===== src/rtl/median_ctrl_pkg.sv =====
// Shared types and constants for the median filter frame scheduler.
package median_ctrl_pkg;

  localparam int IMAGEWIDTH               = 240;
  localparam int IMAGEHEIGHT              = 180;
  localparam int COUNT_W                  = 13;
  localparam int DEF_MAX_FRAME_CYCLES     = 200000;

  // Ownership of one ping-pong frame bank.
  typedef enum logic [1:0] {
    BANK_EMPTY,
    BANK_FULL,
    BANK_FILTERING
  } bank_state_t;

  // Filter sequencing states.
  typedef enum logic [2:0] {
    ST_IDLE,
    ST_ARM,
    ST_RUN,
    ST_SETTLE,
    ST_CAPTURE,
    ST_ABORT
  } filter_state_t;

  // Next ownership of one bank. The three events never target the same bank
  // in one cycle (a load needs EMPTY, a claim needs FULL, a free needs
  // FILTERING), so the priority order only documents intent.
  function automatic bank_state_t bank_next(bank_state_t cur, logic load,
                                            logic claim, logic free);
    bank_state_t nxt;
    nxt = cur;
    if (load) begin
      nxt = BANK_FULL;
    end else if (claim) begin
      nxt = BANK_FILTERING;
    end else if (free) begin
      nxt = BANK_EMPTY;
    end
    return nxt;
  endfunction

endpackage


===== src/rtl/median_bank_tracker.sv =====
// Tracks ownership of the two frame banks, steers the loader and picks the
// oldest full bank for the filter.
module median_bank_tracker
  import median_ctrl_pkg::*;
(
  input  logic       clk,
  input  logic       reset,
  input  logic       frame_load_done,
  input  logic       claim,
  input  logic       claim_bank,
  input  logic       free_en,
  input  logic       free_bank,
  output logic       load_enable,
  output logic       load_bank,
  output logic [1:0] bank_full,
  output logic       full_avail,
  output logic       oldest_bank
);

  bank_state_t bank_q [2];
  logic        load_bank_q;
  logic        last_loaded_q;
  logic        load_fire;
  logic        full0;
  logic        full1;

  // A load is only accepted while the targeted bank is free; pulses at other
  // times are dropped without any state change.
  assign load_enable = (bank_q[load_bank_q] == BANK_EMPTY);
  assign load_fire   = frame_load_done & load_enable;
  assign load_bank   = load_bank_q;

  assign full0      = (bank_q[0] == BANK_FULL);
  assign full1      = (bank_q[1] == BANK_FULL);
  assign full_avail = full0 | full1;
  // With both banks waiting, the one not loaded most recently is older.
  assign oldest_bank = (full0 && full1) ? ~last_loaded_q : full1;
  assign bank_full   = {bank_q[1] != BANK_EMPTY, bank_q[0] != BANK_EMPTY};

  // Bank ownership and loader pointer update.
  always_ff @(posedge clk) begin
    if (reset) begin
      bank_q[0]     <= BANK_EMPTY;
      bank_q[1]     <= BANK_EMPTY;
      load_bank_q   <= 1'b0;
      last_loaded_q <= 1'b0;
    end else begin
      bank_q[0] <= bank_next(bank_q[0], load_fire && !load_bank_q,
                             claim && !claim_bank, free_en && !free_bank);
      bank_q[1] <= bank_next(bank_q[1], load_fire && load_bank_q,
                             claim && claim_bank, free_en && free_bank);
      if (load_fire) begin
        load_bank_q   <= ~load_bank_q;
        last_loaded_q <= load_bank_q;
      end
    end
  end

endmodule


===== src/rtl/median_frame_scheduler.sv =====
// Sequences the median-window filter over ping-pong frame banks and returns
// each frame's active-window count through a valid/ready result port.
//
// Result handshake: resultValid rises with resultCount and both stay stable
// until a cycle where resultValid & resultReady are both high; resultValid
// is low from the following cycle. No new frame is armed while a result is
// pending, which is what back-pressures the loader.
module median_frame_scheduler #(
  parameter int COUNT_W          = median_ctrl_pkg::COUNT_W,
  parameter int SETTLE_CYCLES    = 2,
  parameter int MAX_FRAME_CYCLES = median_ctrl_pkg::DEF_MAX_FRAME_CYCLES,
  parameter int WDOG_W           = 18
) (
  input  logic                            clk,
  input  logic                            reset,
  output logic                            loadEnable,
  output logic                            loadBank,
  input  logic                            frameLoadDone,
  output logic                            filterStart,
  output logic                            filterBank,
  input  logic                            filterDone,
  input  logic [COUNT_W-1:0]              activeWindowsIn,
  output logic [COUNT_W-1:0]              resultCount,
  output logic                            resultValid,
  input  logic                            resultReady,
  output logic [1:0]                      bankFull,
  output logic                            watchdogErr,
  output median_ctrl_pkg::filter_state_t  debugState
);

  import median_ctrl_pkg::*;

  localparam int                SETTLE_W    = $clog2(SETTLE_CYCLES + 1);
  // SETTLE lasts SETTLE_CYCLES-1 cycles so CAPTURE samples the count exactly
  // SETTLE_CYCLES cycles after filterDone was seen.
  localparam logic [SETTLE_W-1:0] SETTLE_LAST =
    SETTLE_W'((SETTLE_CYCLES > 1) ? SETTLE_CYCLES - 2 : 0);
  localparam logic [WDOG_W-1:0]   WDOG_LIMIT  = WDOG_W'(MAX_FRAME_CYCLES - 1);

  filter_state_t         state_q;
  filter_state_t         state_d;
  logic                  filter_bank_q;
  logic [WDOG_W-1:0]     wdog_q;
  logic [SETTLE_W-1:0]   settle_q;
  logic                  claim;
  logic                  free_en;
  logic                  capture;
  logic                  abort;
  logic                  full_avail;
  logic                  oldest_bank;

  median_bank_tracker u_tracker (
    .clk             (clk),
    .reset           (reset),
    .frame_load_done (frameLoadDone),
    .claim           (claim),
    .claim_bank      (oldest_bank),
    .free_en         (free_en),
    .free_bank       (filter_bank_q),
    .load_enable     (loadEnable),
    .load_bank       (loadBank),
    .bank_full       (bankFull),
    .full_avail      (full_avail),
    .oldest_bank     (oldest_bank)
  );

  // Start is held through CAPTURE so the count is still valid when sampled;
  // it drops the cycle after, clearing the filter's counters.
  assign filterStart = (state_q == ST_RUN) || (state_q == ST_SETTLE) ||
                       (state_q == ST_CAPTURE);
  assign filterBank  = filter_bank_q;
  assign debugState  = state_q;

  // Next-state and per-state strobes.
  always_comb begin
    state_d = state_q;
    claim   = 1'b0;
    free_en = 1'b0;
    capture = 1'b0;
    abort   = 1'b0;
    case (state_q)
      ST_IDLE: begin
        if (full_avail && !resultValid) begin
          claim   = 1'b1;
          state_d = ST_ARM;
        end
      end
      ST_ARM: state_d = ST_RUN;
      ST_RUN: begin
        if (filterDone) begin
          if (SETTLE_CYCLES > 1) begin
            state_d = ST_SETTLE;
          end else begin
            state_d = ST_CAPTURE;
          end
        end else if (wdog_q == WDOG_LIMIT) begin
          state_d = ST_ABORT;
        end
      end
      ST_SETTLE: begin
        if (settle_q == SETTLE_LAST) begin
          state_d = ST_CAPTURE;
        end
      end
      ST_CAPTURE: begin
        capture = 1'b1;
        free_en = 1'b1;
        state_d = ST_IDLE;
      end
      ST_ABORT: begin
        abort   = 1'b1;
        free_en = 1'b1;
        state_d = ST_IDLE;
      end
      default: state_d = ST_IDLE;
    endcase
  end

  // State register, watchdog, settle timer and result port.
  always_ff @(posedge clk) begin
    if (reset) begin
      state_q       <= ST_IDLE;
      filter_bank_q <= 1'b0;
      wdog_q        <= '0;
      settle_q      <= '0;
      resultCount   <= '0;
      resultValid   <= 1'b0;
      watchdogErr   <= 1'b0;
    end else begin
      state_q <= state_d;
      if (claim) begin
        filter_bank_q <= oldest_bank;
      end
      // Watchdog counts RUN cycles only and saturates at the abort point.
      if (state_q == ST_RUN) begin
        if (wdog_q != WDOG_LIMIT) begin
          wdog_q <= wdog_q + WDOG_W'(1);
        end
      end else begin
        wdog_q <= '0;
      end
      if (state_q == ST_SETTLE) begin
        settle_q <= settle_q + SETTLE_W'(1);
      end else begin
        settle_q <= '0;
      end
      if (capture) begin
        resultCount <= activeWindowsIn;
        resultValid <= 1'b1;
      end else if (resultValid && resultReady) begin
        resultValid <= 1'b0;
      end
      if (abort) begin
        watchdogErr <= 1'b1;
      end
    end
  end

endmodule


===== config.mk =====
export PLATFORM = ihp-sg13g2
export DESIGN_NAME = median_frame_scheduler
export DESIGN_NICKNAME = d
export VERILOG_FILES = /design/src/rtl/median_ctrl_pkg.sv /design/src/rtl/median_bank_tracker.sv /design/src/rtl/median_frame_scheduler.sv
export SDC_FILE = /design/constraint.sdc
export NUM_CORES = 1
export LEC_CHECK = 0
export BUFFER_PORTS_ARGS = -buffer_cell sg13g2_buf_4
export CORE_MARGIN = 18
export CORE_UTILIZATION = 30
export DETAILED_ROUTE_END_ITERATION = 10
export GPL_TIMING_DRIVEN = 0
export PLACE_DENSITY_LB_ADDON = 0.25
export SYNTH_ARGS = -nofsm -noshare
export SYNTH_HDL_FRONTEND = slang
export SYNTH_SLANG_ARGS = --single-unit

===== constraint.sdc =====
create_clock -name clk -period 1.2 [get_ports clk]
set_input_delay 0.06 -clock clk [delete_from_list [all_inputs] [get_ports clk]]
set_output_delay 0.06 -clock clk [all_outputs]
set_load 0.01 [all_outputs]

==> results of run 1 <==
## cell type report
type	instances	area, µm²	share of cell area, %
inverter	12	65.3	1.16
clock inverter	2	10.9	0.193
multi-input combinational	187	1840	32.6
buffer	7	90.7	1.61
tie	46	334	5.92
clock buffer	9	131	2.32
timing repair buffer	66	914	16.2
sequential	46	2260	40.0
## metal layers
metal | share of wire, % | vias to the layer above | routed length, µm
Metal1 | - | 1130 | -
Metal2 | 57 | 938 | 4690
Metal3 | 42 | 12 | 3470
Metal4 | 0.37 | 0 | 30
Metal5 | 0 | - | 0
## logic make-up after synthesis
family	Yosys count	share of synthesized area [%]
other cells	1	0.171
mux	1	0.427
simple gates	119	26.5
xor+xnor	7	2.39
compound gates	60	13.7
flops	46	53.1
buf+inv	19	3.68
## worst reg2reg max path, stage delays in order (launching register included)
cell      delay [ns]
dfrbpq_1        0.26
and4_1          0.26
nand4_1         0.21
or3_1           0.19
a21oi_1         0.07
## registers in the layout, indices dropped and copies added (netlist names), named ones only
register / cells
u_tracker.last_loaded_q: 1
resultCount: 13
resultValid: 1
settle_q: 2
watchdogErr: 1
u_tracker.bank_q: 4
wdog_q: 18
debugState: 3
u_tracker.load_bank: 1
filterBank: 1
## power by group through the flow
stage / sequential, W / clock [W] / combinational (W)
after CTS: 0.00229 / 0.000656 / 0.000581
after detailed placement: 0.00232 / 0 / 0.000550
after global routing: 0.00230 / 0.000716 / 0.000654
after global placement: 0.00233 / 0 / 0.000528
final: 0.00229 / 0.000624 / 0.000581
after floorplan: 0.00231 / 0 / 0.000293
## how the worst max path moves through the flow
stage / startpoint / to / cells after the start
finish: wdog_q[4]$_SDFFE_PP0P_ / wdog_q[16]$_SDFFE_PP0P_ / 4
detailed placement: wdog_q[8]$_SDFFE_PP0P_ / debugState[0]$_SDFFE_PP0P_ / 6
global placement: debugState[2]$_SDFFE_PP0P_ / filterStart / 5
CTS: debugState[0]$_SDFFE_PP0P_ / wdog_q[6]$_SDFFE_PP0P_ / 6
global route: debugState[0]$_SDFFE_PP0P_ / wdog_q[6]$_SDFFE_PP0P_ / 6
floorplan: wdog_q[8]$_SDFFE_PP0P_ / debugState[0]$_SDFFE_PP0P_ / 5
## what timing repair did
item	in CTS	in global routing
pin swaps	2	1
setup endpoints to repair	19	28
gates resized for setup	3	6
setup buffers	4	0
hold endpoints to repair	13	0
hold buffers	13	0
## per-stage QoR
stage                     hold WS (ns)  worst slack [ns]
after global placement           0.230            -0.138
final                           0.0274            0.0929
after floorplan                  0.166             0.165
after CTS                      0.00988          0.000378
after detailed placement         0.233            -0.198
after global routing           0.00391           0.00489
## cells in the final DEF, fill, tap and decap left out, types with 6 or more instances in the layout
master / count
nor3_1: 7
xnor2_1: 6
inv_1: 14
buf_4: 52
nand4_1: 13
dlygate4sd3_1: 13
a21oi_1: 33
nand3_1: 8
dfrbpq_1: 44
o21ai_1: 18
and4_1: 6
tiehi: 46
or2_1: 6
nand2_1: 35
nor2_1: 14
buf_1: 12
==> metrics.md, run 1 <==
| Metric | Value |
|---|---|
| Critical path's largest stage delay | `0.26 ns` |
| Synthesized flop and latch total | `46` |
| Final Max Slew Viols | `0` |
| Ant. Diodes | `0` |
| Max-fanout violation count | `0` |
| Metal3 GRT Util | `7.78%` |
| Placed Area | `5230 µm²` |
| Maximum clock path buffer count | `2` |
| Max Fanout on Critical Path | `7` |
| Arr. time, crit path | `1.22 ns` |
| P_int | `0.00279 W` |
| Clock root buffer | `buf_4` |
| Worst slew pin tran | `0.296 ns` |
| Worst EP required | `1.32 ns` |
| Routed len/inst | `21.8 µm` |
| Clk pwr share | `17.9%` |
| Worst Hold Launch | `frameLoadDone` |
| RSZ-0062 raised after global routing | `false` |
| WS Path Type | `register to register` |
| Starting Density | `between 30% and 40%` |
| Leading area contributor after synthesis | `dfrbpq_1` |
| Die Y | `155 µm` |
| Global-route wire length before repair | `between 10000 and 15000 µm` |
| Remaining DRCs | `0` |
| Post-DP HPWL | `6120 µm` |
| Startpoint types | `register` |
| Tot GR Track Use | `5.04%` |
| Internal reg-to-reg setup slack | `between 0.09 and 0.1 ns` |
| Minimum clock period | `1.11 ns` |
| Delay-heaviest family, CP | `simple AND/OR/NAND/NOR gates` |
| CTS tree | `built` |
| Logic pwr share | `16.6%` |
| Largest net degree at the start of global routing | `9` |
| Post-synthesis cell area | `4250 µm²` |
| Fin crit share | `a little over 90%` |
| Top cell type's share of synthesized area | `53.1%` |
| Final setup viols | `0` |
| Initial DRC Count | `between 100 and 150` |
| Distinct cell type count of the synthesized netlist | `30` |
| Flop pwr share | `65.5%` |
| Clock slew at reported path FFs | `0.05 ns` |
| Ys Warns | `1` |
| Peak supply drop | `4.75 mV` |
| Vias in the first global route | `~2300` |
| Share of layout cells above drive strength 1 | `17.9%` |
| Post-DR vias/cell | `5.55` |
| Row count | `31` |
| Final Cell Area | `5640 µm²` |
| Layout Utilization | `40.6%` |
| Metal2 usage | `13.0%` |
| Overflow after GRT | `0` |
| Sw frac | `20.2%` |
| Layout filler cell count | `roughly 900` |
| Pwr Density | `slightly above 600 nW/µm²` |
| Fmax | `0.903 GHz` |
| Status | `finished clean` |
| Worst path slowest cell | `dfrbpq_1` |
| Max Cap Viol | `0` |
| I/O Pins | `between 40 and 50` |
| RR Endpoint | `wdog_q[16]$_SDFFE_PP0P_` |
| Worst r2r path cells | `4` |
| Total Power | `0.00350 W` |
| Num CTS Buffers | `9` |
| CP bufs+invs | `0` |
| N_taps | `0` |
| Core Area | `13900 µm²` |
| Clock latency on the worst-skew pair | `~0.24 ns` |
| Area contributors post-synth | `dfrbpq_1, a21oi_1, nand2_1` |
| Worst hold stages | `3` |
| Most common cell in the netlist | `dfrbpq_1` |
| Syn_area_per_cell | `16.8 µm²` |
| H-Tree Depth | `3` |
| IO buf count | `41` |
| Initial antenna violation count | `0` |
| WL final | `8180 µm` |
| Min-Delay Path Class | `input port to register` |
| Most frequent cells after synthesis | `dfrbpq_1, nand2_1, a21oi_1` |
| CP cell instances | `and4_1, nand4_1, or3_1, a21oi_1` |
| Setup TNS | `0 ns` |
| Number of nets with antenna violations after detailed routing | `0` |
| Final Hold Fails | `0` |
| Switching pwr | `between 0.0007 and 0.0008 W` |
| 1st-pass router iterations | `4` |
| Die area | `roughly 24000 µm²` |
| Finished Layout Cells | `375` |
| Sequential area share after synthesis | `53.1%` |
| Synth-to-layout area growth | `32.9%` |
| Reg2reg start | `wdog_q[4]$_SDFFE_PP0P_` |
| Post-Syn Instances | `253` |
| Die W | `155 µm` |
| Placer Congestion | `around 0.5` |
| DP Cell Count | `roughly 350` |
| Main synth FF type | `dfrbpq_1` |
| Vias | `2080` |
| Max-slew headroom | `88.2%` |
| Fin nets | `just under 400` |
| GR Util Metal4 | `0%` |
| Final Skew | `a little over 0.006 ns` |
| CP endpoint kind | `register` |
| TritonCTS Sinks | `46` |
| Reported leakage power | `538 nW` |
| Most Crowded Layer GR | `Metal2` |
Power figures use the tool's default switching activity.
==> run 2, diff against run 1 <==
==> constraint.sdc (replaced) <==
create_clock -name clk -period 1.25 [get_ports clk]
set_input_delay 0.0625 -clock clk [delete_from_list [all_inputs] [get_ports clk]]
set_output_delay 0.0625 -clock clk [all_outputs]
set_load 0.01 [all_outputs]
==> run 2 against run 1 <==
Die area unchanged. Worst hold slack improved by 0.0030 ns. Largest power group unchanged. Routed wire length decreased by 0.13%. Largest cell class unchanged. Global-route usage about the same. Clock skew barely moved. Sequential share of layout area did not move. Flip-flop and latch count did not move.
==> metrics.md, run 2 (synthesis gave the netlist of run 1 again) <==
| Metric | Value |
|---|---|
| Status | `finished clean` |
| Largest net degree at the start of global routing | `9` |
| Worst setup path start | `wdog_q[8]$_SDFFE_PP0P_` |
| Setup TNS | `0 ns` |
| Arr. time, crit path | `~1.3 ns` |
| CP endpoint kind | `register` |
| Worst Setup EP | `wdog_q[1]$_SDFFE_PP0P_` |
| Startpoint types | `register` |
| CTS tree | `built` |
| Post-DR vias/cell | `5.52` |
| Worst slew pin tran | `0.302 ns` |
| Layout Utilization | `40.6%` |
| Routed wl Metal3 | `3460 µm` |
| Global-route wire length before repair | `about 14000 µm` |
| Max-fanout violation count | `0` |
| Final hold slack | `just over 0.03 ns` |
| Final Skew | `0.00621 ns` |
| Remaining DRCs | `0` |
| Top reg by flops | `wdog_q` |
| Die area | `24000 µm²` |
| Leading cell type in the layout, fill and taps excluded | `buf_4` |
| Starting Density | `30.6%` |
| Reported leakage power | `538 nW` |
| Highest-count cells in the layout ignoring fill and taps | `buf_4, tiehi, dfrbpq_1, nand2_1, a21oi_1` |
| Worst r2r path cells | `7` |
| Placed Area | `5230 µm²` |
| Die W | `~150 µm` |
| Share of layout cells above drive strength 1 | `17.6%` |
| Post-DP HPWL | `6120 µm` |
| Total Power | `between 0.003 and 0.004 W` |
| RR Endpoint | `wdog_q[1]$_SDFFE_PP0P_` |
| Max FFs per register | `18` |
| 1st-pass router iterations | `4` |
| Tot GR Track Use | `5.03%` |
| Final Max Slew Viols | `0` |
| Maximum clock path buffer count | `2` |
| Max-slew headroom | `slightly below 90%` |
| Metal2 WL | `4670 µm` |
| I/O Pins | `42` |
| Fin nets | `394` |
| Min-Delay Path Class | `input port to register` |
| Number of nets with antenna violations after detailed routing | `0` |
| Vias in the first global route | `2256` |
| Clock root buffer | `buf_4` |
| Max Cap Viol | `0` |
| N_taps | `0` |
| Initial antenna violation count | `0` |
| Max Fanout on Critical Path | `8` |
| WL final | `between 8000 and 9000 µm` |
| Placer Congestion | `0.490` |
| Vias | `just over 2000` |
| Num CTS Buffers | `9` |
| Overflow after GRT | `0` |
| Final Hold Fails | `0` |
| RSZ-0062 raised after global routing | `false` |
| Fin crit share | `92.0%` |
| Final setup viols | `0` |
| Initial DRC Count | `126` |
| Minimum clock period | `approximately 1.1 ns` |
| WS Path Type | `register to register` |
| Layout filler cell count | `894` |
| Ant. Diodes | `0` |
| Routed len/inst | `21.7 µm` |
| Synth-to-layout area growth | `32.9%` |
| H-Tree Depth | `3` |
| Worst EP required | `1.36 ns` |
| Die Y | `155 µm` |
| Top routing layer used | `Metal4` |
| Final Cell Area | `around 5600 µm²` |
| Peak supply drop | `4.55 mV` |
| TritonCTS Sinks | `46` |
| Internal reg-to-reg setup slack | `0.10 ns` |
| Reg2reg start | `wdog_q[8]$_SDFFE_PP0P_` |
| Clock latency on the worst-skew pair | `0.24 ns` |
| Core Area | `13900 µm²` |
| Clock slew at reported path FFs | `0.05 ns` |
| Pwr Density | `595 nW/µm²` |
| IO buf count | `41` |
| Fmax | `approximately 0.87 GHz` |
| Largest registers | `wdog_q: 18 flops, resultCount: 13 flops, u_tracker.bank_q: 4 flops` |
| Row count | `31` |
| Metal4 WL | `approximately 40 µm` |
## run 2: cell types whose count changed in the layout (fill, tap and decap cells not counted), sizes merged
cell  change
buf       +1
## run 2: how the worst min path moves through the flow
stage                        from                               end  slack (ns)  cells after the start
2_1_floorplan  activeWindowsIn[0]       resultCount[0]$_SDFFE_PP0P_        0.17                      2
3_3_place_gp   activeWindowsIn[7]       resultCount[7]$_SDFFE_PP0P_        0.23                      3
3_5_place_dp   activeWindowsIn[9]       resultCount[9]$_SDFFE_PP0P_        0.24                      3
4_1_cts             frameLoadDone                          register        0.01                      3
5_1_grt             frameLoadDone  u_tracker.load_bank$_SDFFE_PP0P_       0.006                      3
6_report            frameLoadDone                          register        0.03                      3
## run 2: area by class of cell
| cell class | instances | area [µm²] | area share (%) |
|---|---|---|---|
| clock inverters | 2 | 10.9 | 0.193 |
| inverters | 12 | 65.3 | 1.16 |
| tie cells | 46 | 334 | 5.92 |
| multi-input cells | 187 | 1840 | 32.6 |
| plain buffers | 7 | 90.7 | 1.61 |
| flip-flops and latches | 46 | 2260 | 40.0 |
| clock buffers | 9 | 131 | 2.32 |
| repair buffers | 67 | 914 | 16.2 |
## run 2: through the flow
step | worst slack, ns | std cells
global placement | -0.0901 | 339
finish | 0.100 | 376
floorplan | 0.215 | 298
global route | 0.00320 | 376
CTS | 0.0223 | 374
detailed placement | -0.148 | 347
## run 2: what timing repair did
action / in CTS / in global routing
pin swaps: 2 / 2
setup endpoints to repair: 17 / 24
hold buffers: 13 / 0
hold endpoints to repair: 13 / 0
setup buffers: 3 / 2
resized for setup: 1 / 6
## run 2: critical path: stages (launching register included)
cell	delay [ns]
dfrbpq_2	0.21
buf_16	0.07
buf_2	0.11
nand2b_2	0.07
nor4_2	0.20
nand3_1	0.16
buf_4	0.12
a21oi_1	0.08
## run 2: power by group
group	switching, W	internal (W)	total (W)
Combinational	0.000275	0.000280	0.000556
Sequential	0.0000727	0.00213	0.00220
Clock	0.000329	0.000270	0.000599
## run 2: metal layers
| metal | GRT usage [%] | vias up |
|---|---|---|
| Metal5 | 0 | - |
| Metal3 | 7.77 | 15 |
| Metal4 | 0 | 0 |
| Metal1 | - | 1132 |
| Metal2 | 13.0 | 929 |
==> run 3, diff against run 2 <==
==> constraint.sdc (replaced) <==
create_clock -name clk -period 1.25 [get_ports clk]
set_input_delay 0.125 -clock clk [delete_from_list [all_inputs] [get_ports clk]]
set_output_delay 0.125 -clock clk [all_outputs]
set_load 0.01 [all_outputs]
==> run 3 against run 2 <==
Non-clock buffer count is 13 lower. Sequential power hardly changed. Count of clock-buffer cells in the layout stayed put. Cell area down 3.7%. Largest power group unchanged. Critical endpoint unchanged. Routed wire length down 2.9%. Maximum frequency about the same. Clock skew rose by 0.0011 ns.
==> metrics.md, run 3 (synthesis gave the netlist of run 1 again) <==
| Metric | Value |
|---|---|
| Status | `finished clean` |
| Pwr Density | `614 nW/µm²` |
| Minimum clock period | `1.15 ns` |
| Tot GR Track Use | `4.91%` |
| Global-route wire length before repair | `13200 µm` |
| Min-Delay Path Class | `input port to register` |
| Largest net degree at the start of global routing | `9` |
| Num CTS Buffers | `9` |
| Critical path's largest stage delay | `0.21 ns` |
| Max Cap Viol | `0` |
| Routed len/inst | `~22 µm` |
| WS Path Type | `register to register` |
| Starting Density | `30.6%` |
| CP cell instances | `buf_16, buf_2, nand2b_2, nor4_2, nand3_1, buf_4, a21oi_1` |
| Initial DRC Count | `112` |
| Cts hold-fix bufs | `0` |
| Reported leakage power | `547 nW` |
| Max-slew headroom | `87.9%` |
| Fmax | `approximately 0.87 GHz` |
| Vias in the first global route | `2205` |
| CTS tree | `built` |
| Worst EP required | `1.36 ns` |
| RSZ-0062 raised after global routing | `true` |
| Largest registers | `wdog_q: 18 flops, resultCount: 13 flops, u_tracker.bank_q: 4 flops` |
| H-Tree Depth | `3` |
| Die W | `155 µm` |
| Ant. Diodes | `0` |
| Placer Congestion | `between 0.4 and 0.5` |
| Delay-heaviest family, CP | `simple AND/OR/NAND/NOR gates` |
| CP endpoint kind | `register` |
| Total Power | `~0.0033 W` |
| Maximum clock path buffer count | `2` |
| Die Y | `155 µm` |
| Final Skew | `between 0.007 and 0.008 ns` |
| Peak supply drop | `4.77 mV` |
| DP Worst Slack | `-0.148 ns` |
| Post-DP HPWL | `6120 µm` |
| WL final | `a little under 8000 µm` |
| 1st-pass router iterations | `4` |
| Max FFs per register | `18` |
| Final Max Slew Viols | `0` |
| IO buf count | `between 40 and 50` |
| N_taps | `0` |
| Max Fanout on Critical Path | `8` |
| CP bufs+invs | `3` |
| Arr. time, crit path | `1.26 ns` |
| Number of nets with antenna violations after detailed routing | `0` |
| Die area | `24000 µm²` |
| Max-fanout violation count | `0` |
| Final Hold Fails | `0` |
| Startpoint types | `register` |
| I/O Pins | `42` |
| Leading cell type in the layout, fill and taps excluded | `buf_4` |
| Fin crit share | `slightly above 90%` |
| Layout filler cell count | `904` |
| Post-DR vias/cell | `5.58` |
| Synth-to-layout area growth | `27.9%` |
| Worst slew pin tran | `0.302 ns` |
| Final setup viols | `0` |
| Initial antenna violation count | `0` |
| Highest-count cells in the layout ignoring fill and taps | `buf_4, tiehi, dfrbpq_1, nand2_1, a21oi_1` |
| Fin nets | `381` |
| Clock slew at reported path FFs | `0.05 ns` |
| Layout Utilization | `39.1%` |
| Remaining DRCs | `0` |
| Core Area | `13900 µm²` |
| Vias | `2024` |
| Overflow after GRT | `0` |
| Share of layout cells above drive strength 1 | `18.5%` |
| Worst path slowest cell | `dfrbpq_2` |
| Clock latency on the worst-skew pair | `roughly 0.24 ns` |
| Top reg by flops | `wdog_q` |
| Clock root buffer | `buf_4` |
| TritonCTS Sinks | `46` |
| Final WS setup | `0.0997 ns` |
| Row count | `31` |
-- run 3: power by group --
part / total [W] / switching (W) / internal [W]
Sequential: 0.00220 / 0.0000728 / 0.00213
Clock: 0.000604 / 0.000334 / 0.000270
Combinational: 0.000529 / 0.000270 / 0.000259
Total: 0.00333 / 0.000677 / 0.00266
-- run 3: area by class of cell --
type / instances / area, µm² / share of cell area [%]
tie: 46 / 334 / 6.15
multi-input combinational: 187 / 1840 / 33.9
clock buffer: 9 / 131 / 2.40
inverter: 12 / 65.3 / 1.20
buffer: 7 / 92.5 / 1.70
timing repair buffer: 54 / 702 / 12.9
sequential: 46 / 2260 / 41.5
clock inverter: 2 / 10.9 / 0.200
-- run 3: per-stage QoR --
stage | instances | hold slack [ns] | setup TNS, ns | instance area [µm²]
after floorplan | 298 | 0.231 | 0 | 4570
after global placement | 339 | 0.273 | -0.587 | 5170
after detailed placement | 347 | 0.277 | -1.87 | 5230
after CTS | 361 | 0.0363 | 0 | 5400
after global routing | 363 | 0.0230 | -0.0229 | 5430
final | 363 | 0.0539 | 0 | 5430
-- run 3: final timing paths --
check	from	to	slack (ns)	depth (start not counted)
min reg2reg	settle_q[0]$_SDFF_PP0_	settle_q[0]$_SDFF_PP0_	0.29	1
min	activeWindowsIn[3]	resultCount[3]$_SDFFE_PP0P_	0.05	3
max	wdog_q[8]$_SDFFE_PP0P_	wdog_q[1]$_SDFFE_PP0P_	0.1	7
max reg2reg	wdog_q[8]$_SDFFE_PP0P_	wdog_q[1]$_SDFFE_PP0P_	0.1	7
-- run 3: worst register-to-register path: stages (launching register included) --
cell      delay (ns)
dfrbpq_2        0.21
buf_16          0.07
buf_2           0.11
nand2b_2        0.07
nor4_2          0.20
nand3_1         0.16
buf_4           0.12
a21oi_1         0.08
-- run 3: what timing repair did --
action                                  in CTS  in global routing
pin swaps                                    2                  2
setup buffers                                3                  2
resized for setup                            1                  7
hold endpoints to repair                     0                  0
endpoints found under the setup margin      17                 24
-- run 3: metal layers --
| layer | GRT usage (%) | up-vias | routed length (µm) |
|---|---|---|---|
| Metal3 | 7.84 | 18 | 3460 |
| Metal4 | 0 | 0 | 51 |
| Metal2 | 12.3 | 900 | 4430 |
| Metal1 | - | 1106 | - |
| Metal5 | 0 | - | 0 |
